Note: the PDK is modified. The flow below ran on IHP SG13G2 with a modified .lib file, in which the cells' delays, pin capacitances and power were randomly rescaled. The results are therefore not those of the original IHP SG13G2. The other PDK files (.lef, .gds, wire RC) are unchanged.

### src/rtl/muxnx1_arb_if.sv
// Bundle of upstream FIFO, downstream FIFO and output-word signals for muxnx1_arb.
// master: arbiter side; slave: the FIFOs/consumer side.
interface muxnx1_arb_if #(
  parameter int DATA_SIZE = 10,
  parameter int NUM_CH    = 4,
  parameter int SEL_W     = 2
);
  logic [NUM_CH-1:0]           fifo_empty;
  logic [NUM_CH*DATA_SIZE-1:0] in;
  logic                        fifo_down_almostfull;
  logic [NUM_CH-1:0]           pop;
  logic [DATA_SIZE-1:0]        out;
  logic                        valid;
  logic [SEL_W-1:0]            sel_ch;

  modport master (
    input  fifo_empty, in, fifo_down_almostfull,
    output pop, out, valid, sel_ch
  );

  modport slave (
    output fifo_empty, in, fifo_down_almostfull,
    input  pop, out, valid, sel_ch
  );
endinterface

### src/rtl/muxnx1_arb.sv
// N:1 packet-word multiplexer: pops one upstream FIFO per cycle and registers the word downstream.
// Round-robin with burst lock (MODE 0) or fixed lowest-index priority (MODE 1).
module muxnx1_arb #(
  parameter int DATA_SIZE = 10,
  parameter int NUM_CH    = 4,
  parameter int SEL_W     = 2,
  parameter int MODE      = 0,
  parameter int MAX_BURST = 1
) (
  input  logic         clk,
  input  logic         reset,
  muxnx1_arb_if.master bus
);

  typedef enum logic {IDLE, BURST} state_e;

  state_e                state_q, state_d;
  logic [3:0]            cnt_q, cnt_d;
  logic [SEL_W-1:0]      owner_q, owner_d;
  logic [SEL_W-1:0]      ptr_q, ptr_d;
  logic [SEL_W-1:0]      sel_q, sel_d;
  logic [DATA_SIZE-1:0]  out_q, out_d;
  logic                  valid_q, valid_d;

  logic [NUM_CH-1:0]     req;
  logic [NUM_CH-1:0]     pop;
  logic [SEL_W-1:0]      win;
  logic [SEL_W-1:0]      cand;
  logic                  found;
  logic                  grant;

  // Channel index increment that wraps at NUM_CH, which need not be a power of two.
  function automatic logic [SEL_W-1:0] next_ch(input logic [SEL_W-1:0] ch);
    if (int'(ch) == NUM_CH - 1) return '0;
    return ch + SEL_W'(1);
  endfunction

  always_comb begin
    req   = ~bus.fifo_empty;
    win   = '0;
    found = 1'b0;
    cand  = '0;
    if (MODE == 0 && state_q == BURST && req[owner_q]) begin
      win   = owner_q;
      found = 1'b1;
    end else begin
      cand = (MODE == 0) ? ptr_q : '0;
      for (int i = 0; i < NUM_CH; i++) begin
        if (!found && req[cand]) begin
          win   = cand;
          found = 1'b1;
        end
        cand = next_ch(cand);
      end
    end
    grant = found && !bus.fifo_down_almostfull && reset;
    pop   = '0;
    if (grant) pop[win] = 1'b1;
  end

  // A drained owner ends the burst even when another channel is popped in the same cycle.
  always_comb begin
    state_d = state_q;
    cnt_d   = cnt_q;
    owner_d = owner_q;
    ptr_d   = ptr_q;
    out_d   = out_q;
    sel_d   = sel_q;
    valid_d = grant;
    if (grant) begin
      out_d = bus.in[int'(win)*DATA_SIZE +: DATA_SIZE];
      sel_d = win;
    end
    if (MODE == 0 && !bus.fifo_down_almostfull) begin
      if (state_q == BURST && !req[owner_q]) begin
        cnt_d = '0;
        ptr_d = next_ch(owner_q);
      end else if (grant) begin
        if (state_q == IDLE || win != owner_q) begin
          owner_d = win;
          if (MAX_BURST == 1) begin
            cnt_d = '0;
            ptr_d = next_ch(win);
          end else begin
            cnt_d = 4'd1;
          end
        end else if (int'(cnt_q) + 1 == MAX_BURST) begin
          cnt_d = '0;
          ptr_d = next_ch(owner_q);
        end else begin
          cnt_d = cnt_q + 4'd1;
        end
      end
    end
    state_d = (cnt_d != 4'd0) ? BURST : IDLE;
  end

  always_ff @(posedge clk or negedge reset) begin
    if (!reset) begin
      state_q <= IDLE;
      cnt_q   <= '0;
      owner_q <= '0;
      ptr_q   <= '0;
      out_q   <= '0;
      sel_q   <= '0;
      valid_q <= 1'b0;
    end else begin
      state_q <= state_d;
      cnt_q   <= cnt_d;
      owner_q <= owner_d;
      ptr_q   <= ptr_d;
      out_q   <= out_d;
      sel_q   <= sel_d;
      valid_q <= valid_d;
    end
  end

  assign bus.pop    = pop;
  assign bus.out    = out_q;
  assign bus.valid  = valid_q;
  assign bus.sel_ch = sel_q;

endmodule

### src/flat_wrapper.sv
// flat-port wrapper written by rule: the top's interface ports become plain ports
module muxnx1_arb_flat 
#(
  parameter int DATA_SIZE = 10,
  parameter int NUM_CH    = 4,
  parameter int SEL_W     = 2,
  parameter int MODE      = 0,
  parameter int MAX_BURST = 1
)
  (clk, reset, bus_fifo_empty, bus_in, bus_fifo_down_almostfull, bus_pop, bus_out, bus_valid, bus_sel_ch);
  muxnx1_arb_if #(.DATA_SIZE(DATA_SIZE), .NUM_CH(NUM_CH), .SEL_W(SEL_W)) bus_i ();
  input  logic clk;
  input  logic reset;
  input wire logic [$bits(bus_i.fifo_empty)-1:0] bus_fifo_empty;
  input wire logic [$bits(bus_i.in)-1:0] bus_in;
  input wire logic [$bits(bus_i.fifo_down_almostfull)-1:0] bus_fifo_down_almostfull;
  output wire logic [$bits(bus_i.pop)-1:0] bus_pop;
  output wire logic [$bits(bus_i.out)-1:0] bus_out;
  output wire logic [$bits(bus_i.valid)-1:0] bus_valid;
  output wire logic [$bits(bus_i.sel_ch)-1:0] bus_sel_ch;
  assign bus_i.fifo_empty = bus_fifo_empty;
  assign bus_i.in = bus_in;
  assign bus_i.fifo_down_almostfull = bus_fifo_down_almostfull;
  assign bus_pop = bus_i.pop;
  assign bus_out = bus_i.out;
  assign bus_valid = bus_i.valid;
  assign bus_sel_ch = bus_i.sel_ch;
  muxnx1_arb #(.DATA_SIZE(DATA_SIZE), .NUM_CH(NUM_CH), .SEL_W(SEL_W), .MODE(MODE), .MAX_BURST(MAX_BURST)) u_core (.clk(clk), .reset(reset), .bus(bus_i));
endmodule
### config.mk
export PLATFORM = ihp-sg13g2
export DESIGN_NAME = muxnx1_arb_flat
export DESIGN_NICKNAME = d
export VERILOG_FILES = /design/src/rtl/muxnx1_arb_if.sv /design/src/rtl/muxnx1_arb.sv /design/src/flat_wrapper.sv
export SDC_FILE = /design/constraint.sdc
export NUM_CORES = 1
export LEC_CHECK = 0
export BUFFER_PORTS_ARGS = -buffer_cell sg13g2_buf_2
export CAP_MARGIN = 20
export CORE_MARGIN = 22
export CORE_UTILIZATION = 50
export CTS_CLUSTER_SIZE = 8
export DETAILED_ROUTE_END_ITERATION = 6
export GPL_TIMING_DRIVEN = 0
export LIB_FILES = /design/modified/sg13g2_stdcell_typ_1p20V_25C.lib
export PLACE_DENSITY_LB_ADDON = 0.08
export REMOVE_ABC_BUFFERS = 1
export SLEW_MARGIN = 25
export SYNTH_ARGS = -nofsm -noshare
export SYNTH_HDL_FRONTEND = slang
export SYNTH_SLANG_ARGS = --single-unit
### constraint.sdc
create_clock -name clk -period 2.78 [get_ports clk]
set_input_delay 0.417 -clock clk [delete_from_list [all_inputs] [get_ports clk]]
set_output_delay 0.417 -clock clk [all_outputs]
set_load 0.01 [all_outputs]
### ihp-sg13g2_excerpts/config.mk
# Excerpt of ihp-sg13g2/config.mk
# The design's config.mk overrides what is set with ?=.
export DONT_USE_CELLS += \
sg13g2_lgcp_1 \
sg13g2_sighold \
sg13g2_slgcp_1 \
sg13g2_dfrbp_2
export CORE_MARGIN ?= 17.5
export PLACE_DENSITY ?= 0.65
export MIN_ROUTING_LAYER    ?= Metal2
export MAX_ROUTING_LAYER    ?= Metal5
### ihp-sg13g2_excerpts/tech.lef
# Excerpt of ihp-sg13g2/lef/sg13g2_tech.lef
LAYER Metal1
  TYPE ROUTING ;
  DIRECTION HORIZONTAL ;
  PITCH 0.42 ;
  WIDTH 0.16 ;
END Metal1
LAYER Metal2
  TYPE ROUTING ;
  DIRECTION VERTICAL ;
  PITCH 0.48 ;
  WIDTH 0.20 ;
END Metal2
LAYER Metal3
  TYPE ROUTING ;
  DIRECTION HORIZONTAL ;
  PITCH 0.42 ;
  WIDTH 0.20 ;
END Metal3
LAYER Metal4
  TYPE ROUTING ;
  DIRECTION VERTICAL ;
  PITCH 0.48 ;
  WIDTH 0.20 ;
END Metal4
LAYER Metal5
  TYPE ROUTING ;
  DIRECTION HORIZONTAL ;
  PITCH 0.42 ;
  WIDTH 0.20 ;
END Metal5
# Excerpt of ihp-sg13g2/lef/sg13g2_stdcell.lef
SITE CoreSite
  CLASS CORE ;
  SIZE 0.48 BY 3.78 ;
END CoreSite
### ihp-sg13g2_excerpts/setRC.tcl
# Excerpt of ihp-sg13g2/setRC.tcl
# kohm/um and pF/um, for estimates until the routed wires are extracted.
set_layer_rc -layer Metal2 -resistance 2.53519E-03 -capacitance 1.69121E-04
set_layer_rc -layer Metal3 -resistance 1.54329E-03 -capacitance 1.82832E-04
set_layer_rc -layer Metal4 -resistance 6.31424E-04 -capacitance 1.66454E-04
set_layer_rc -layer Metal5 -resistance 6.84051E-04 -capacitance 8.57431E-05
set_wire_rc -signal -resistance 2.07259E-03 -capacitance 1.73072E-04
set_wire_rc -clock -resistance 2.48603E-03 -capacitance 1.44812E-04
### ihp-sg13g2_excerpts/modified/cells.lib
/* Modified .lib (not the original IHP SG13G2 values) */
/* An excerpt, not the whole library; the values are the modified ones that the flow read. It holds,
   for a selection of cell families, the type with the most total area after synthesis of the first
   run. Some cells of the worst setup path after synthesis of the first run are included. Some of
   that path's arcs have their delay table, with only the index points near the path's slews and
   loads. Of an arc's conditions, only those that set its delay on the path are kept. The other
   tables are samples, cut to their first index points. Everything else is left out. */
/* /design/modified/sg13g2_stdcell_typ_1p20V_25C.lib (modified) */
library (sg13g2_stdcell_typ_1p20V_25C) {
  delay_model : table_lookup;
  capacitive_load_unit (1,pf);
  leakage_power_unit : "1pW";
  time_unit : "1ns";
  voltage_unit : "1V";
  nom_voltage : 1.2;
  power_lut_template (POWER_7x7ds1) {
    variable_1 : input_transition_time;
    variable_2 : total_output_net_capacitance;
  }
  lu_table_template (TIMING_DELAY_7x7ds1) {
    variable_1 : input_net_transition;
    variable_2 : total_output_net_capacitance;
  }
  power_lut_template (passive_POWER_7x1ds1) {
    variable_1 : input_transition_time;
  }
  cell (sg13g2_a21oi_2) {
    area : 14.5152;
    pin (Y) {
      direction : "output";
      function : "!((A1*A2)+B1)";
      timing () {
        related_pin : "A2";
        timing_sense : negative_unate;
        timing_type : combinational;
        cell_rise (TIMING_DELAY_7x7ds1) {
          index_1 ("0.0966, 0.174");
          index_2 ("0.001, 0.0468");
          values ( \
            "0.144529, 0.402695", \
            "0.173945, 0.453911" \
          );
        }
      }
    }
    pin (A1) {
      direction : "input";
      capacitance : 0.0078476;
    }
    pin (A2) {
      direction : "input";
      capacitance : 0.00820838;
    }
    pin (B1) {
      direction : "input";
      capacitance : 0.00761415;
    }
  }
  cell (sg13g2_a221oi_1) {
    area : 14.5152;
    pin (Y) {
      direction : "output";
      function : "!((A1*A2)+(B1*B2)+C1)";
      timing () {
        related_pin : "A2";
        timing_sense : negative_unate;
        timing_type : combinational;
        when : "(A1 * B1 * !B2 * !C1)";
        cell_rise (TIMING_DELAY_7x7ds1) {
          index_1 ("0.0186, 0.0966, 0.174");
          index_2 ("0.001, 0.0234");
          values ( \
            "0.218263, 0.585633", \
            "0.273954, 0.643638", \
            "0.311788, 0.686728" \
          );
        }
      }
    }
    pin (A1) {
      direction : "input";
      capacitance : 0.00400484;
    }
    pin (A2) {
      direction : "input";
      capacitance : 0.00405333;
    }
    pin (B1) {
      direction : "input";
      capacitance : 0.00394812;
    }
    pin (B2) {
      direction : "input";
      capacitance : 0.0040778;
    }
    pin (C1) {
      direction : "input";
      capacitance : 0.00385547;
    }
  }
  cell (sg13g2_a22oi_1) {
    area : 10.8486;
    cell_leakage_power : 77.7644;
    pin (Y) {
      direction : "output";
      function : "!((A1*A2)+(B1*B2))";
      internal_power () {
        related_pin : "B2";
        rise_power (POWER_7x7ds1) {
          index_1 ("0.0186, 0.0966, 0.174");
          index_2 ("0.001, 0.0234");
          values ( \
            "0.00211273, 0.00231223", \
            "0.00189653, 0.00212761", \
            "0.00193931, 0.00211177" \
          );
        }
      }
    }
    pin (A1) {
      direction : "input";
      capacitance : 0.00418987;
    }
    pin (A2) {
      direction : "input";
      capacitance : 0.00417918;
    }
    pin (B1) {
      direction : "input";
      capacitance : 0.00410112;
    }
    pin (B2) {
      direction : "input";
      capacitance : 0.00407078;
    }
  }
  cell (sg13g2_and2_1) {
    area : 9.072;
    cell_leakage_power : 70.1811;
    pin (X) {
      direction : "output";
      function : "(A*B)";
      timing () {
        related_pin : "A";
        timing_sense : positive_unate;
        timing_type : combinational;
        cell_rise (TIMING_DELAY_7x7ds1) {
          index_1 ("0.0186, 0.0966, 0.174");
          index_2 ("0.001, 0.0234");
          values ( \
            "0.107402, 0.218833", \
            "0.159549, 0.272557", \
            "0.19377, 0.308116" \
          );
        }
      }
    }
    pin (A) {
      direction : "input";
      capacitance : 0.00249171;
    }
    pin (B) {
      direction : "input";
      capacitance : 0.0024854;
    }
  }
  cell (sg13g2_buf_1) {
    area : 7.2576;
    cell_leakage_power : 71.7061;
    pin (X) {
      direction : "output";
      function : "A";
      timing () {
        related_pin : "A";
        timing_sense : positive_unate;
        timing_type : combinational;
        cell_rise (TIMING_DELAY_7x7ds1) {
          index_1 ("0.0186, 0.0966, 0.174");
          index_2 ("0.001, 0.0234");
          values ( \
            "0.0879706, 0.204108", \
            "0.146865, 0.264134", \
            "0.183705, 0.302279" \
          );
        }
      }
    }
    pin (A) {
      direction : "input";
      capacitance : 0.00226339;
    }
  }
  cell (sg13g2_dfrbpq_1) {
    area : 48.9888;
    cell_leakage_power : 265.468;
    pin (Q) {
      direction : "output";
      function : "IQ";
      timing () {
        related_pin : "CLK";
        timing_sense : non_unate;
        timing_type : rising_edge;
        cell_rise (TIMING_DELAY_7x7ds1) {
          index_1 ("0.0186, 0.0966");
          index_2 ("0.001, 0.0234, 0.039");
          values ( \
            "0.179759, 0.254789, 0.304603", \
            "0.222965, 0.298657, 0.348604" \
          );
        }
      }
    }
    pin (CLK) {
      direction : "input";
      capacitance : 0.00329592;
      internal_power () {
        rise_power (passive_POWER_7x1ds1) {
          index_1 ("0.0186, 0.0966");
          values ( \
            "0.0104945, 0.0101275" \
          );
        }
      }
    }
    pin (D) {
      direction : "input";
      capacitance : 0.00168935;
    }
    pin (RESET_B) {
      direction : "input";
      capacitance : 0.00605313;
    }
    ff (IQ,IQN) {
      clear : "RESET_B'";
      clocked_on : "CLK";
      next_state : "D";
    }
  }
  cell (sg13g2_inv_1) {
    area : 5.4432;
    cell_leakage_power : 24.5712;
    pin (Y) {
      direction : "output";
      function : "!(A)";
      timing () {
        related_pin : "A";
        timing_sense : negative_unate;
        timing_type : combinational;
        cell_rise (TIMING_DELAY_7x7ds1) {
          index_1 ("0.0186, 0.0966, 0.174");
          index_2 ("0.001, 0.0234");
          values ( \
            "0.0207703, 0.0857459", \
            "0.0402317, 0.128653", \
            "0.0499539, 0.16264" \
          );
        }
      }
    }
    pin (A) {
      direction : "input";
      capacitance : 0.00263805;
    }
  }
  cell (sg13g2_mux2_1) {
    area : 18.144;
    cell_leakage_power : 93.6088;
    pin (X) {
      direction : "output";
      function : "(!S*A0)+(S*A1)";
      timing () {
        related_pin : "S";
        timing_sense : negative_unate;
        timing_type : combinational;
        when : "(A0 * !A1)";
        cell_fall (TIMING_DELAY_7x7ds1) {
          index_1 ("0.0966, 0.174");
          index_2 ("0.001, 0.0234");
          values ( \
            "0.190911, 0.264177", \
            "0.214525, 0.28766" \
          );
        }
      }
      internal_power () {
        related_pin : "S";
        rise_power (POWER_7x7ds1) {
          index_1 ("0.0186, 0.0966");
          index_2 ("0.001, 0.0234, 0.039");
          values ( \
            "0.011709, 0.0122, 0.0122355", \
            "0.0115912, 0.0120573, 0.0121326" \
          );
        }
      }
    }
    pin (A0) {
      direction : "input";
      capacitance : 0.00300299;
    }
    pin (A1) {
      direction : "input";
      capacitance : 0.00311538;
    }
    pin (S) {
      direction : "input";
      capacitance : 0.00545433;
    }
  }
  cell (sg13g2_nand2_1) {
    area : 7.2576;
    cell_leakage_power : 50.3723;
    pin (Y) {
      direction : "output";
      function : "!(A*B)";
    }
    pin (A) {
      direction : "input";
      capacitance : 0.00343426;
    }
    pin (B) {
      direction : "input";
      capacitance : 0.00354396;
    }
  }
  cell (sg13g2_nand3_1) {
    area : 9.072;
    pin (Y) {
      direction : "output";
      function : "!(A*B*C)";
      timing () {
        related_pin : "B";
        timing_sense : negative_unate;
        timing_type : combinational;
        cell_fall (TIMING_DELAY_7x7ds1) {
          index_1 ("0.0186, 0.0966");
          index_2 ("0.001, 0.0234, 0.039");
          values ( \
            "0.0735744, 0.260327, 0.388669", \
            "0.109435, 0.30783, 0.436818" \
          );
        }
      }
    }
    pin (A) {
      direction : "input";
      capacitance : 0.00342693;
    }
    pin (B) {
      direction : "input";
      capacitance : 0.00358129;
    }
    pin (C) {
      direction : "input";
      capacitance : 0.00354521;
    }
  }
  cell (sg13g2_nor2_1) {
    area : 7.2576;
    cell_leakage_power : 42.291;
    pin (Y) {
      direction : "output";
      function : "!(A+B)";
      timing () {
        related_pin : "A";
        timing_sense : negative_unate;
        timing_type : combinational;
        cell_rise (TIMING_DELAY_7x7ds1) {
          index_1 ("0.0186, 0.0966");
          index_2 ("0.001, 0.0234");
          values ( \
            "0.0662777, 0.273209", \
            "0.103665, 0.322383" \
          );
        }
      }
    }
    pin (A) {
      direction : "input";
      capacitance : 0.00264539;
    }
    pin (B) {
      direction : "input";
      capacitance : 0.00253958;
    }
  }
  cell (sg13g2_o21ai_1) {
    area : 9.072;
    cell_leakage_power : 92.4472;
    pin (Y) {
      direction : "output";
      function : "!((A1+A2)*B1)";
      timing () {
        related_pin : "A1";
        timing_sense : negative_unate;
        timing_type : combinational;
        cell_rise (TIMING_DELAY_7x7ds1) {
          index_1 ("0.0186, 0.0966, 0.174");
          index_2 ("0.001, 0.0234, 0.039");
          values ( \
            "0.0808782, 0.270589, 0.400491", \
            "0.115371, 0.309799, 0.440043", \
            "0.1378, 0.343356, 0.474077" \
          );
        }
      }
    }
    pin (A1) {
      direction : "input";
      capacitance : 0.00354013;
    }
    pin (A2) {
      direction : "input";
      capacitance : 0.00350763;
    }
    pin (B1) {
      direction : "input";
      capacitance : 0.00337011;
    }
  }
  cell (sg13g2_or2_1) {
    area : 9.072;
    pin (X) {
      direction : "output";
      function : "(A+B)";
      timing () {
        related_pin : "A";
        timing_sense : positive_unate;
        timing_type : combinational;
        cell_rise (TIMING_DELAY_7x7ds1) {
          index_1 ("0.0186, 0.0966, 0.174, 0.3294");
          index_2 ("0.001, 0.0234");
          values ( \
            "0.081168, 0.176171", \
            "0.134684, 0.23044", \
            "0.169196, 0.266204", \
            "0.219151, 0.318889" \
          );
        }
      }
    }
    pin (A) {
      direction : "input";
      capacitance : 0.00239469;
    }
    pin (B) {
      direction : "input";
      capacitance : 0.00222821;
    }
  }
  cell (sg13g2_or2_2) {
    area : 10.8864;
    cell_leakage_power : 87.4219;
    pin (X) {
      direction : "output";
      function : "(A+B)";
    }
    pin (A) {
      direction : "input";
      capacitance : 0.00238241;
    }
    pin (B) {
      direction : "input";
      capacitance : 0.00221512;
    }
  }
  cell (sg13g2_xnor2_1) {
    area : 14.5152;
    cell_leakage_power : 105.174;
    pin (Y) {
      direction : "output";
      function : "!(A^B)";
      timing () {
        related_pin : "B";
        timing_sense : non_unate;
        timing_type : combinational;
        cell_fall (TIMING_DELAY_7x7ds1) {
          index_1 ("0.0186, 0.0966, 0.174");
          index_2 ("0.001, 0.0234, 0.039");
          values ( \
            "0.0801011, 0.26313, 0.386072", \
            "0.129659, 0.333249, 0.457828", \
            "0.15998, 0.392989, 0.523352" \
          );
        }
      }
    }
    pin (A) {
      direction : "input";
      capacitance : 0.0059591;
    }
    pin (B) {
      direction : "input";
      capacitance : 0.00539361;
    }
  }
}
(results with the modified .lib)
# Use of the excerpt's cells after synthesis of the first run
[synth_cell_usage]
columns = ["cell", "n", "area_um2"]
rows = [
  ["dfrbpq_1", 22, 1077.8],
  ["mux2_1", 26, 471.7],
  ["a22oi_1", 14, 151.9],
  ["inv_1", 25, 136.1],
  ["o21ai_1", 14, 127.0],
  ["nor2_1", 10, 72.6],
  ["nand2_1", 5, 36.3],
  ["nand3_1", 4, 36.3],
  ["or2_2", 3, 32.7],
  ["a221oi_1", 2, 29.0],
  ["buf_1", 4, 29.0],
  ["and2_1", 3, 27.2],
  ["a21oi_2", 1, 14.5],
  ["xnor2_1", 1, 14.5],
  ["or2_1", 1, 9.1],
  ["other types (12)", 35, 375.6],
  ["all cells", 170, 2641.2],
]

# Worst setup path after synthesis of the first run, arc by arc
# Ideal clock, no wire load.
[synth_path_start]
path_type = "in2reg"
input_arrival_ns = 0.4170
[synth_arcs]
columns = ["cell", "pins", "edges", "input_slew_ns", "fanout", "load_cap_pF", "arc_delay_ns", "out_arrival_ns"]
rows = [
  ["nand3_1", "B to Y", "rise to fall", 0.0000, 1, 0.0081, 0.1232, 0.5402],
  ["a21oi_2", "A2 to Y", "fall to rise", 0.1362, 2, 0.0050, 0.1831, 0.7234],
  ["or2_1", "A to X", "rise to rise", 0.1064, 2, 0.0080, 0.1692, 0.8925],
  ["xnor2_1", "B to Y", "rise to fall", 0.0653, 1, 0.0040, 0.1358, 1.0284],
  ["a221oi_1", "A2 to Y", "fall to rise", 0.0901, 5, 0.0198, 0.5800, 1.6084],
  ["a21o_1", "A1 to X", "rise to rise", 0.5758, 2, 0.0110, 0.4709, 2.0792],
  ["mux2_1", "S to X", "rise to fall", 0.1299, 1, 0.0017, 0.2034, 2.2826],
]
[synth_capture]
t_arrival_ns = 2.2826
required_time_ns = 2.6367
setup_slack_ns = 0.3541

(results with the modified .lib)
==> metrics.md, run 1 <==
| Metric | Value |
|---|---|
| Share of cells above drive strength 1 | `between 30 and 40%` |
| DIE HEIGHT | `117 um` |
| Unrepaired setup endpoints after global routing | `true` |
| Top cell type by total area after synthesis | `sg13g2_dfrbpq_1` |
| Result of the run | `finished clean` |
| # Max-Cap Violations | `0` |
| Max Fclk | `around 380 MHz` |
| Leading register cell type out of synthesis | `sg13g2_dfrbpq_1` |
| Final routed wirelength across all metal layers | `7170 um` |
| Remaining global-route overflow | `0` |
| Cell with the most instances after synthesis | `sg13g2_mux2_1` |
| Delay-heaviest family, CP | `buffers and inverters` |
| Total Die Area | `~14,000 sq um` |
| Taps Inserted | `0` |
| Number of levels the H-tree was split into | `2` |
| Post-Place Worst Slack | `-1.14 ns` |
| TritonCTS clock tree | `built` |
| Tightest slew margin relative to the limit | `between 80% and 90%` |
| Total I/O pin count | `64` |
| GRT Resource Usage Total | `roughly 7%` |
| Clk Latency, worst-skew pair | `~0.38 ns` |
| Die Span X | `117 um` |
| Setup slack of the critical path after layout | `0.118 ns` |
| VDD IR max | `~0.0041 V` |
| Post-Route Utilization | `slightly below 70%` |
| Biggest cell delay along the critical path | `approximately 0.34 ns` |
| Pin slew with the least headroom to its limit | `0.484 ns` |
| Top cells by instance count after synthesis | `sg13g2_mux2_1, sg13g2_inv_1, sg13g2_dfrbpq_1, sg13g2_a22oi_1, sg13g2_o21ai_1` |
| Initial antenna violation count | `0` |
| Mean routed wirelength per cell | `27.6 um` |
| Sequence of cells on the critical path | `or2_2 -> a21oi_2 -> nor4_2 -> buf_1 -> buf_1 -> a21o_1 -> a221oi_1 -> buf_2 -> buf_1 -> a22oi_1 -> nand4_1` |
| Flip-flop and latch count after synthesis | `22` |
| Share of the yosys chip area belonging to registers | `40.8%` |
| Proportion of netlist area held by the largest area contributor | `40.8%` |
| Cell area after layout | `about 3600 sq um` |
| First-pass GRT wire length | `10,500 um` |
| GRT busiest layer | `Metal2` |
| Synth-to-Final Area Change | `35.4%` |
| Number of nets still failing antenna checks after routing | `0` |
| Slowest cell on the critical path | `sg13g2_nor4_2` |
| WHS | `~0.36 ns` |
| FP Rows | `19` |
| Top post-synthesis cells by area | `sg13g2_dfrbpq_1, sg13g2_mux2_1, sg13g2_a22oi_1` |
| Required time of the critical path | `~3.0 ns` |
| Number of warnings issued by yosys | `1` |
| Via Count | `~1,600` |
| Final net count | `307` |
| Core ar. | `5210 sq um` |
| Max-fanout violation count | `0` |
| Port Buf Inserts | `between 60 and 70` |
| Number of failing hold endpoints at the final stage | `0` |
| HP Class | `reg -> reg` |
| Number of buffers between clock root and the deepest sink | `2` |
| Time the final worst path needs with I/O delays and setup | `2.66 ns` |
| Critical Path Source Type | `flip-flop` |
| Final-report max-slew violation count | `0` |
| Endpoint type of the worst setup path | `flip-flop` |
| Standby leakage power | `roughly 0.06 uW` |
| Clock slew at the register clock pins of the worst setup and hold paths | `~0.09 ns` |
| Worst Path Arrival | `between 2 and 3 ns` |
| Total clock buffers created by CTS | `5` |
| Post-CTS Hold Buffers | `0` |
| Critical path start-end classification | `reg -> reg` |
| Synth Instances | `between 150 and 200` |
| Number of distinct library cells after synthesis | `27` |
| Global routing Metal2 resource utilization | `roughly 20%` |
| Final cycle utilization of the critical path | `~96%` |
| Critical path fanouts, max | `6` |
| Pin count of the biggest net entering global routing | `9` |
| Average via count per standard cell | `roughly 6.1` |
| Inserted Diodes | `0` |
| Cell Area, Placed | `between 3000 and 4000 sq um` |
| DRC violations left | `0` |
| Initial Utilization | `50.7%` |
| Clock tree root driver cell | `sg13g2_buf_4` |
| Area of the mapped netlist | `2640 sq um` |
| Total power per unit cell area | `approximately 440 nW/um^2` |
| Vias in the first global route | `1,501` |
| Clock sink count | `22` |
| Fin Setup TNS | `0 ns` |
| GP Congestion | `0.570` |
| First-pass detailed-route iteration total | `4` |
| Total buffers and inverters traversed by the critical path | `4` |
| Cell mode on critical path | `sg13g2_buf_1` |
| GR Metal3 Demand/Resource | `a little under a tenth` |
| Synthesized area per cell | `around 16 sq um` |
| Metal4 capacity usage during global routing | `less than 1%` |
| Final setup violation count | `0` |
| Worst Skew | `around 0.0054 ns` |
| First-iteration detailed-routing DRC count | `roughly 110` |
| HPWL after detailed placement | `between 5000 and 6000 um` |
==> cell families after synthesis <==
group           Yosys count  share of synthesized area (%)
simple gates             47                           16.2
compound gates           40                           15.8
buf+inv                  33                           8.17
mux                      26                           17.9
flops                    22                           40.8
xor+xnor                  2                           1.10
==> tightest hold or removal path, delay by kind of cell (launching register included) <==
kind | cells | cell delay [ns]
AO/OA/AOI/OAI | 1 | 0.07
buffers and inverters | 1 | 0.03
flip-flops | 1 | 0.23
==> through the flow <==
| stage | total power, uW | std cells |
|---|---|---|
| after floorplan | 1090 | 162 |
| after global placement | 1280 | 225 |
| after detailed placement | 1270 | 238 |
| after CTS | 1530 | 246 |
| after global routing | 1660 | 260 |
| final | 1580 | 260 |
==> final timing paths <==
check / slack (ns) / from / cells past startpoint / to
min in group asynchronous: 0.41 / reset / 1 / u_core.bus.out[6]$_DFFE_PN0P_
max reg2reg: 0.12 / u_core.ptr_q[1]$_DFFE_PN0P_ / 11 / u_core.state_q$_DFF_PN0_
min reg2reg: 0.36 / u_core.bus.out[3]$_DFFE_PN0P_ / 2 / u_core.bus.out[3]$_DFFE_PN0P_
max: 0.12 / u_core.ptr_q[1]$_DFFE_PN0P_ / 11 / u_core.state_q$_DFF_PN0_
min: 0.36 / u_core.bus.out[3]$_DFFE_PN0P_ / 2 / u_core.bus.out[3]$_DFFE_PN0P_
max in group asynchronous: 1.72 / reset / 2 / u_core.cnt_q[0]$_DFF_PN0_
==> report_power, final <==
part	switching [uW]	total [uW]	internal (uW)
sequential	72.2	652	580
clock	77.8	190	113
combinational	317	738	421
total	467	1580	1110
==> state kept, by name (all words and copies together) (netlist names) <==
register and count:
u_core.state_q 1, u_core.ptr_q 2, u_core.owner_q 2, u_core.bus.sel_ch 2, u_core.bus.valid 1, u_core.bus.out 10, u_core.cnt_q 4
==> repair_timing <==
action | CTS | global route
endpoints found under the setup margin | 23 | 12
pin swaps | 2 | 6
gates resized for setup | 22 | 8
setup buffers | 2 | 15
==> cells in the final DEF (no fill, tap or decap) <==
cell             count
sg13g2_a21o_1        4
sg13g2_a21oi_1       3
sg13g2_a21oi_2       3
sg13g2_a221oi_1      2
sg13g2_a22oi_1      14
sg13g2_and2_1        3
sg13g2_buf_1        21
sg13g2_buf_16        1
sg13g2_buf_2        65
sg13g2_buf_4         9
sg13g2_buf_8         2
sg13g2_dfrbpq_1     18
sg13g2_dfrbpq_2      4
sg13g2_inv_1        25
sg13g2_mux2_1       26
sg13g2_nand2_1       5
sg13g2_nand2b_1      3
sg13g2_nand3_1       4
sg13g2_nand3b_1      2
sg13g2_nand4_1       3
sg13g2_nor2_1        8
sg13g2_nor2_2        2
sg13g2_nor2b_1       2
sg13g2_nor2b_2       2
sg13g2_nor3_1        5
sg13g2_nor3_2        2
sg13g2_nor4_1        1
sg13g2_nor4_2        1
sg13g2_o21ai_1      14
sg13g2_or2_1         1
sg13g2_or2_2         3
sg13g2_xnor2_1       1
sg13g2_xor2_1        1
==> final cells by class <==
cell class	instances	area, sq um
Inverter	25	136
Timing Repair Buffer	91	864
Fill cell	269	1630
Multi-Input combinational cell	115	1390
Sequential cell	22	1090
Clock buffer	7	102
==> routing by layer <==
metal | wire length (um) | share of wire [%] | vias to the layer above
Metal5 | 17 | 0.24 | -
Metal4 | 295 | 4.1 | 2
Metal3 | 2780 | 39 | 67
Metal2 | 4080 | 57 | 721
Metal1 | - | - | 790
Power figures use the tool's default switching activity.
==> inputs of run 2 (changes only) <==
ABC_AREA = 1   (was default)
CORE_UTILIZATION = 30   (was 50)
(results with the modified .lib)
==> run 2 against run 1 <==
Compared with the run above: routed wire length is 6.0% higher; combinational power grew 80%; global-route usage decreased by 1.8 points; highest routed layer is now Metal4; sequential cell count stayed put; critical endpoint is now bus_pop[1]; sequential share of layout area is 3.3 points lower; cell count grew 31%; non-clock buffer count is 2 higher; cell area grew 12%; power up 37%.
==> metrics.md, run 2 <==
| Metric | Value |
|---|---|
| Result of the run | `finished clean` |
| Total I/O pin count | `64 (unchanged)` |
| Clk Latency, worst-skew pair | `0.38 ns (about the same)` |
| Taps Inserted | `0 (unchanged)` |
| Time the final worst path needs with I/O delays and setup | `2.77 ns (+0.111 ns)` |
| Post-layout instance count excluding filler cells | `341 (+31%)` |
| DIE HEIGHT | `143 um (+22%)` |
| Inserted Diodes | `0 (unchanged)` |
| Synthesized area per cell | `12.0 sq um (-23%)` |
| Synth-to-Final Area Change | `36.4%` |
| Pin count of the biggest net entering global routing | `9 (unchanged)` |
| Average via count per standard cell | `4.89 (-20%)` |
| Sum of Metal4 wire segment lengths after detailed routing | `53 um (-82%)` |
| Standby leakage power | `0.158 uW (+170%)` |
| Total power per unit cell area | `542 nW/um^2 (+23%)` |
| Final-report max-slew violation count | `0 (unchanged)` |
| First-pass GRT wire length | `11,600 um (+10%)` |
| Tightest slew margin relative to the limit | `79.8% (-0.91 points)` |
| Number of warnings issued by yosys | `1 (unchanged)` |
| TritonCTS clock tree | `built` |
| Pin slew with the least headroom to its limit | `0.507 ns (+0.0228 ns)` |
| Leading cell types in the layout, fill and taps excluded | `sg13g2_nand2_1, sg13g2_buf_2, sg13g2_inv_1, sg13g2_o21ai_1, sg13g2_nand2_2` |
| Proportion of netlist area held by the largest area contributor | `36.8% (-4.0 points)` |
| Final setup violation count | `0 (unchanged)` |
| Mean routed wirelength per cell | `22.3 um (-19%)` |
| Filler cell count | `611 (+130%)` |
| Initial antenna violation count | `0 (unchanged)` |
| Die Span X | `143 um (+22%)` |
| # Max-Cap Violations | `0 (unchanged)` |
| HPWL after detailed placement | `6130 um (+13%)` |
| Critical Path Source Type | `flip-flop` |
| First-iteration detailed-routing DRC count | `55 (-51%)` |
| Vias in the first global route | `1,835 (+22%)` |
| Leading register cell type out of synthesis | `sg13g2_dfrbpq_1` |
| Synth Instances | `244 (+44%)` |
| Worst Skew | `0.00493 ns (-0.000445 ns)` |
| Cell with the most instances after synthesis | `sg13g2_nand2_1` |
| Number of buffers between clock root and the deepest sink | `2 (unchanged)` |
| Via Count | `1,667 (+5.5%)` |
| Critical path fanouts, max | `7 (+1)` |
| Total Die Area | `20,400 sq um (+50%)` |
| Worst Path Arrival | `2.36 ns (-0.51 ns)` |
| Total clock buffers created by CTS | `5 (unchanged)` |
| Remaining global-route overflow | `0 (unchanged)` |
| Cell Area, Placed | `3540 sq um (+9.6%)` |
| Flip-flop count of the largest register, all copies and words added | `10 (unchanged)` |
| Max Fclk | `361 MHz (-4.0%)` |
| Top cell type by total area after synthesis | `sg13g2_dfrbpq_1` |
| DRC violations left | `0 (unchanged)` |
| Number of nets still failing antenna checks after routing | `0 (unchanged)` |
| Cell area after layout | `3990 sq um (+12%)` |
| Share of cells above drive strength 1 | `38.1% (+2.0 points)` |
| Share of the yosys chip area belonging to registers | `36.8% (-4.0 points)` |
| Most common library cell in the layout ignoring fill and taps | `sg13g2_nand2_1` |
| Core ar. | `9300 sq um (+79%)` |
| First-pass detailed-route iteration total | `4 (unchanged)` |
| Final routed wirelength across all metal layers | `7600 um (+6.0%)` |
| Final net count | `388 (+26%)` |
| Length of routed wiring on Metal2 | `4250 um (+4.2%)` |
| Initial Utilization | `31.5% (-19 points)` |
| Required time of the critical path | `2.36 ns (-0.62 ns)` |
| Post-CTS Hold Buffers | `0 (unchanged)` |
| Clock tree root driver cell | `sg13g2_buf_4` |
| VDD IR max | `0.00673 V (+63%)` |
| Top post-synthesis cells by area | `sg13g2_dfrbpq_1, sg13g2_nand2_1, sg13g2_o21ai_1` |
| Endpoint type of the worst setup path | `output pin` |
| Number of levels the H-tree was split into | `2 (unchanged)` |
| Clock slew at the register clock pins of the worst setup and hold paths | `0.09 ns (about the same)` |
| Max-fanout violation count | `0 (unchanged)` |
| FP Rows | `25 (+6)` |
| Number of failing hold endpoints at the final stage | `0 (unchanged)` |
| Placed Instances | `315 (+32%)` |
| GP Congestion | `0.528 (-7.3%)` |
| GRT Resource Usage Total | `5.19% (-1.8 points)` |
| Top cells by instance count after synthesis | `sg13g2_nand2_1, sg13g2_inv_1, sg13g2_o21ai_1, sg13g2_dfrbpq_1, sg13g2_nand3_1` |
| Number of distinct library cells after synthesis | `22 (-19%)` |
| Flip-flop and latch count after synthesis | `22 (unchanged)` |
| Port Buf Inserts | `63 (unchanged)` |
| Metal3 Wirelength | `3300 um (+19%)` |
| Area of the mapped netlist | `2930 sq um (+11%)` |
| HP Class | `reg -> reg` |
| Clock sink count | `22 (unchanged)` |
| Unrepaired setup endpoints after global routing | `true` |
| Critical path start-end classification | `reg -> out` |
| Final cycle utilization of the critical path | `99.7% (+4.0 points)` |
==> run 2: cell count changes in the layout (fill, tap and decap cells not counted), sizes merged, moves of 6 or more <==
cell   delta
nor3      -7
o21ai    +19
mux2     -21
nand2    +89
inv      +18
nand3     +6
a22oi    -10
==> run 2: per-stage QoR <==
step                setup TNS (ns)  total power (uW)  utilization (%)  hold WS (ns)  worst slack (ns)
floorplan                        0              1370                -         0.354            0.0150
global placement             -6.18              1680             37.2         0.335             -1.01
detailed placement          -17.62              1710             38.0         0.341             -1.49
CTS                         -0.148              2100             41.4         0.369           -0.0529
global route                 -1.81              2340             42.9         0.383            -0.207
finish                           0              2160             42.9         0.363           0.00711
==> run 2: final timing paths <==
path	start	endpoint	slack (ns)	depth (start not counted)
worst min-delay path	u_core.bus.out[3]$_DFFE_PN0P_	u_core.bus.out[3]$_DFFE_PN0P_	0.36	2
max in group asynchronous	reset	u_core.cnt_q[3]$_DFF_PN0_	1.56	3
worst max register to register	u_core.ptr_q[0]$_DFFE_PN0P_	u_core.ptr_q[1]$_DFFE_PN0P_	0.07	17
worst max-delay path	u_core.ptr_q[0]$_DFFE_PN0P_	bus_pop[1]	0.007	11
worst min register to register	u_core.bus.out[3]$_DFFE_PN0P_	u_core.bus.out[3]$_DFFE_PN0P_	0.36	2
min in group asynchronous	reset	u_core.bus.sel_ch[0]$_DFFE_PN0P_	0.55	2
==> run 2: worst max-delay path: stages (launching register included) <==
cell and delay, ns:
sg13g2_dfrbpq_2 0.26, sg13g2_buf_8 0.16, sg13g2_o21ai_1 0.17, sg13g2_buf_2 0.24, sg13g2_buf_1 0.15, sg13g2_nand4_1 0.20
sg13g2_nand2_2 0.12, sg13g2_nand2_2 0.15, sg13g2_buf_1 0.20, sg13g2_nand2_2 0.07, sg13g2_nor2_2 0.05, sg13g2_buf_2 0.19
==> run 2: power breakdown <==
group	internal, uW	switching [uW]	total [uW]
Combinational	594	735	1330
Sequential	579	59.5	638
Clock	113	81.9	195
==> run 2: kinds of logic (layout without fill, tap and decap cells) <==
family	after synthesis	count (layout)	synth area share (%)
XOR/XNOR	5	5	2.48
multiplexers	5	5	3.10
AND/OR/NAND/NOR	127	127	35.5
flip-flops	22	22	36.8
AO/OA/AOI/OAI	39	39	12.3
buffers and inverters	46	143	9.80
==> run 2: per-layer routing <==
metal,vias to the layer above,track usage [%],share of wire [%]
Metal1,974,-,-
Metal4,0,0,0.70
Metal3,8,8.47,43
Metal5,-,0,0
Metal2,685,12.8,56
==> run 2: timing repair <==
action | CTS | global route
setup endpoints to repair | 24 | 21
pin swaps | 9 | 18
setup buffers | 15 | 6
resized for setup | 25 | 27
==> run 2: final cells by class <==
class                      count  area [sq um]  area share, %
clock buffer                   7           102           2.55
inverter                      43           265           6.64
multi-input combinational    176          1640           41.1
sequential                    22          1080           27.0
timing repair buffer          93           905           22.7
==> inputs of run 3 (changes only) <==
ABC_AREA = default   (was 1)
MAX_ROUTING_LAYER = Metal4   (was default)
(results with the modified .lib)
==> run 3 against run 2 <==
Compared with the run above: first-iteration DRC count fell by 5.5%; sequential share of layout area rose by 3.5 points; maximum frequency is 4.5% higher; register-to-register slack better by 0.25 ns; largest cell class unchanged; power decreased by 27%; non-clock buffer count shrank 10; clock power is 4% lower; setup slack gained 0.12 ns.
==> metrics.md, run 3 (synthesized netlist as in run 1, its figures left out) <==
| Metric | Value |
|---|---|
| Post-Route Utilization | `41.9% (-1.1 points)` |
| Initial antenna violation count | `0 (unchanged)` |
| Multi-input gate area | `1390 sq um (-15%)` |
| Power, Total | `1570 uW (-27%)` |
| Setup slack of the critical path after layout | `0.127 ns (+0.119 ns)` |
| Most common library cell in the layout ignoring fill and taps | `sg13g2_buf_2` |
| GRT Resource Usage Total | `6.96% (+1.8 points)` |
| Port Buf Inserts | `63 (unchanged)` |
| DRC violations left | `0 (unchanged)` |
| GR Metal3 Demand/Resource | `7.61% (-0.87 points)` |
| Final routed wirelength across all metal layers | `6700 um (-12%)` |
| Taps Inserted | `0 (unchanged)` |
| Start point of the critical path | `u_core.ptr_q[1]$_DFFE_PN0P_` |
| Post-Place Worst Slack | `-1.53 ns (-0.0386 ns)` |
| Clock tree root driver cell | `sg13g2_buf_4` |
| Post-CTS Hold Buffers | `0 (unchanged)` |
| Total I/O pin count | `64 (unchanged)` |
| TritonCTS clock tree | `built` |
| Total Die Area | `19,000 sq um (-6.8%)` |
| Cell area after layout | `3550 sq um (-11%)` |
| Reg2Reg Launch Point | `u_core.ptr_q[1]$_DFFE_PN0P_` |
| Remaining global-route overflow | `0 (unchanged)` |
| Average via count per standard cell | `5.56 (+14%)` |
| DIE HEIGHT | `138 um (-3.5%)` |
| Endpoint type of the worst setup path | `output pin` |
| Total power per unit cell area | `442 nW/um^2 (-18%)` |
| Via Count | `1,400 (-16%)` |
| GP Congestion | `0.661 (+25%)` |
| Metal3 Wirelength | `2740 um (-17%)` |
| VDD IR max | `0.00333 V (-51%)` |
| FP Rows | `24 (-4.0%)` |
| Filler cell count | `542 (-11%)` |
| Cell Area, Placed | `3230 sq um (-8.8%)` |
| Endpoint of the most critical setup path | `bus_pop[3]` |
| Initial Utilization | `31.1% (-0.36 points)` |
| Tightest slew margin relative to the limit | `79.9% (+0.15 points)` |
| Metal4 capacity usage during global routing | `0% (unchanged)` |
| HPWL after detailed placement | `5430 um (-11%)` |
| Total clock buffers created by CTS | `5 (unchanged)` |
| Required time of the critical path | `2.36 ns (about the same)` |
| Worst Skew | `0.00304 ns (-0.00188 ns)` |
| First-pass detailed-route iteration total | `4 (unchanged)` |
| First-pass GRT wire length | `10,400 um (-10%)` |
| Pin count of the biggest net entering global routing | `9 (unchanged)` |
| Clock slew at the register clock pins of the worst setup and hold paths | `0.08 ns (about the same)` |
| HP Class | `reg -> reg` |
| Unrepaired setup endpoints after global routing | `true` |
| Critical path fanouts, max | `7 (unchanged)` |
| Max-fanout violation count | `0 (unchanged)` |
| Seq. cell area | `1090 sq um (+0.50%)` |
| Global routing Metal2 resource utilization | `13.1% (+0.22 points)` |
| Final-report max-slew violation count | `0 (unchanged)` |
| Vias in the first global route | `1,550 (-16%)` |
| Critical path start-end classification | `reg -> out` |
| Pin slew with the least headroom to its limit | `0.503 ns (-0.00387 ns)` |
| Reg2reg path depth | `10 (-7)` |
| Number of buffers between clock root and the deepest sink | `2 (unchanged)` |
| Leading cell types in the layout, fill and taps excluded | `sg13g2_buf_2, sg13g2_mux2_1, sg13g2_inv_1, sg13g2_dfrbpq_1` |
| Final cycle utilization of the critical path | `95.4% (-4.3 points)` |
| Standby leakage power | `0.145 uW (-7.9%)` |
| Inserted Diodes | `0 (unchanged)` |
| # Max-Cap Violations | `0 (unchanged)` |
| Core ar. | `8490 sq um (-8.7%)` |
| Length of routed wiring on Metal2 | `3890 um (-8.6%)` |
| GRT busiest layer | `Metal2` |
| Critical Path Source Type | `flip-flop` |
| Sum of Metal4 wire segment lengths after detailed routing | `76 um (+43%)` |
| Clock sink count | `22 (unchanged)` |
| Die Span X | `138 um (-3.5%)` |
| First-iteration detailed-routing DRC count | `52 (-5.5%)` |
| Terminus of the critical flop-to-flop path | `u_core.bus.out[0]$_DFFE_PN0P_` |
| Flop-to-flop setup slack | `0.32 ns (+0.25 ns)` |
| Share of cells above drive strength 1 | `38.5% (+0.37 points)` |
| Number of failing hold endpoints at the final stage | `0 (unchanged)` |
| Clk Latency, worst-skew pair | `0.37 ns (about the same)` |
| Worst Path Arrival | `2.24 ns (-0.12 ns)` |
| Number of nets still failing antenna checks after routing | `0 (unchanged)` |
| Max Fclk | `377 MHz (+4.5%)` |
| Final setup violation count | `0 (unchanged)` |
| Time the final worst path needs with I/O delays and setup | `2.65 ns (-0.119 ns)` |
| Mean routed wirelength per cell | `26.6 um (+19%)` |
| Result of the run | `finished clean` |
| Final net count | `299 (-23%)` |
| Synth-to-Final Area Change | `34.5%` |
| Flip-flop count of the largest register, all copies and words added | `10 (unchanged)` |
| Number of levels the H-tree was split into | `2 (unchanged)` |
-- run 3: routing by layer --
layer   part of all wire [%]  up-vias
Metal3                    41       12
Metal1                     -      771
Metal5                     0        -
Metal4                   1.1        0
Metal2                    58      617
-- run 3: where the power goes --
| group | total (uW) | internal [uW] | switching [uW] |
|---|---|---|---|
| combinational | 730 | 433 | 298 |
| sequential | 654 | 580 | 73.5 |
| clock | 187 | 113 | 74.2 |
| total | 1570 | 1130 | 445 |
-- run 3: layout make-up --
cell class                      instances  area share [%]
Multi-Input combinational cell        115            39.2
Timing Repair Buffer                   83            23.6
Clock buffer                            7            2.86
Sequential cell                        22            30.5
Inverter                               25            3.83
-- run 3: repair_timing --
action | CTS | global route
gates resized for setup | 20 | 12
setup endpoints to repair | 23 | 16
endpoints found under the hold margin | 0 | 0
setup buffers | 0 | 8
pin swaps | 1 | 3
-- run 3: worst max-delay path, cell delays in order, from the launching register on --
cell and delay [ns]:
sg13g2_dfrbpq_2 0.28, sg13g2_or2_2 0.18, sg13g2_a21oi_2 0.15, sg13g2_nor4_2 0.26, sg13g2_nor2_2 0.15, sg13g2_buf_2 0.21, sg13g2_buf_8 0.17, sg13g2_nor2_1 0.09
sg13g2_and2_1 0.19, sg13g2_buf_2 0.18
-- run 3: worst min path at each step --
stage                                        startpoint                       endpoint  depth (start not counted)
after global routing      u_core.bus.out[5]$_DFFE_PN0P_  u_core.bus.out[5]$_DFFE_PN0P_                          2
after CTS                 u_core.bus.out[3]$_DFFE_PN0P_  u_core.bus.out[3]$_DFFE_PN0P_                          2
after global placement    u_core.bus.out[5]$_DFFE_PN0P_  u_core.bus.out[5]$_DFFE_PN0P_                          2
after detailed placement  u_core.bus.out[5]$_DFFE_PN0P_  u_core.bus.out[5]$_DFFE_PN0P_                          2
final                     u_core.bus.out[1]$_DFFE_PN0P_  u_core.bus.out[1]$_DFFE_PN0P_                          2
after floorplan           u_core.bus.out[0]$_DFFE_PN0P_  u_core.bus.out[0]$_DFFE_PN0P_                          2
-- run 3: metrics by stage --
| stage | setup TNS (ns) | instances | hold slack, ns |
|---|---|---|---|
| after CTS | 0 | 244 | 0.366 |
| after floorplan | -4.75 | 162 | 0.354 |
| after global routing | -0.0512 | 252 | 0.386 |
| after global placement | -24.04 | 225 | 0.337 |
| final | 0 | 252 | 0.362 |
| after detailed placement | -24.53 | 238 | 0.339 |
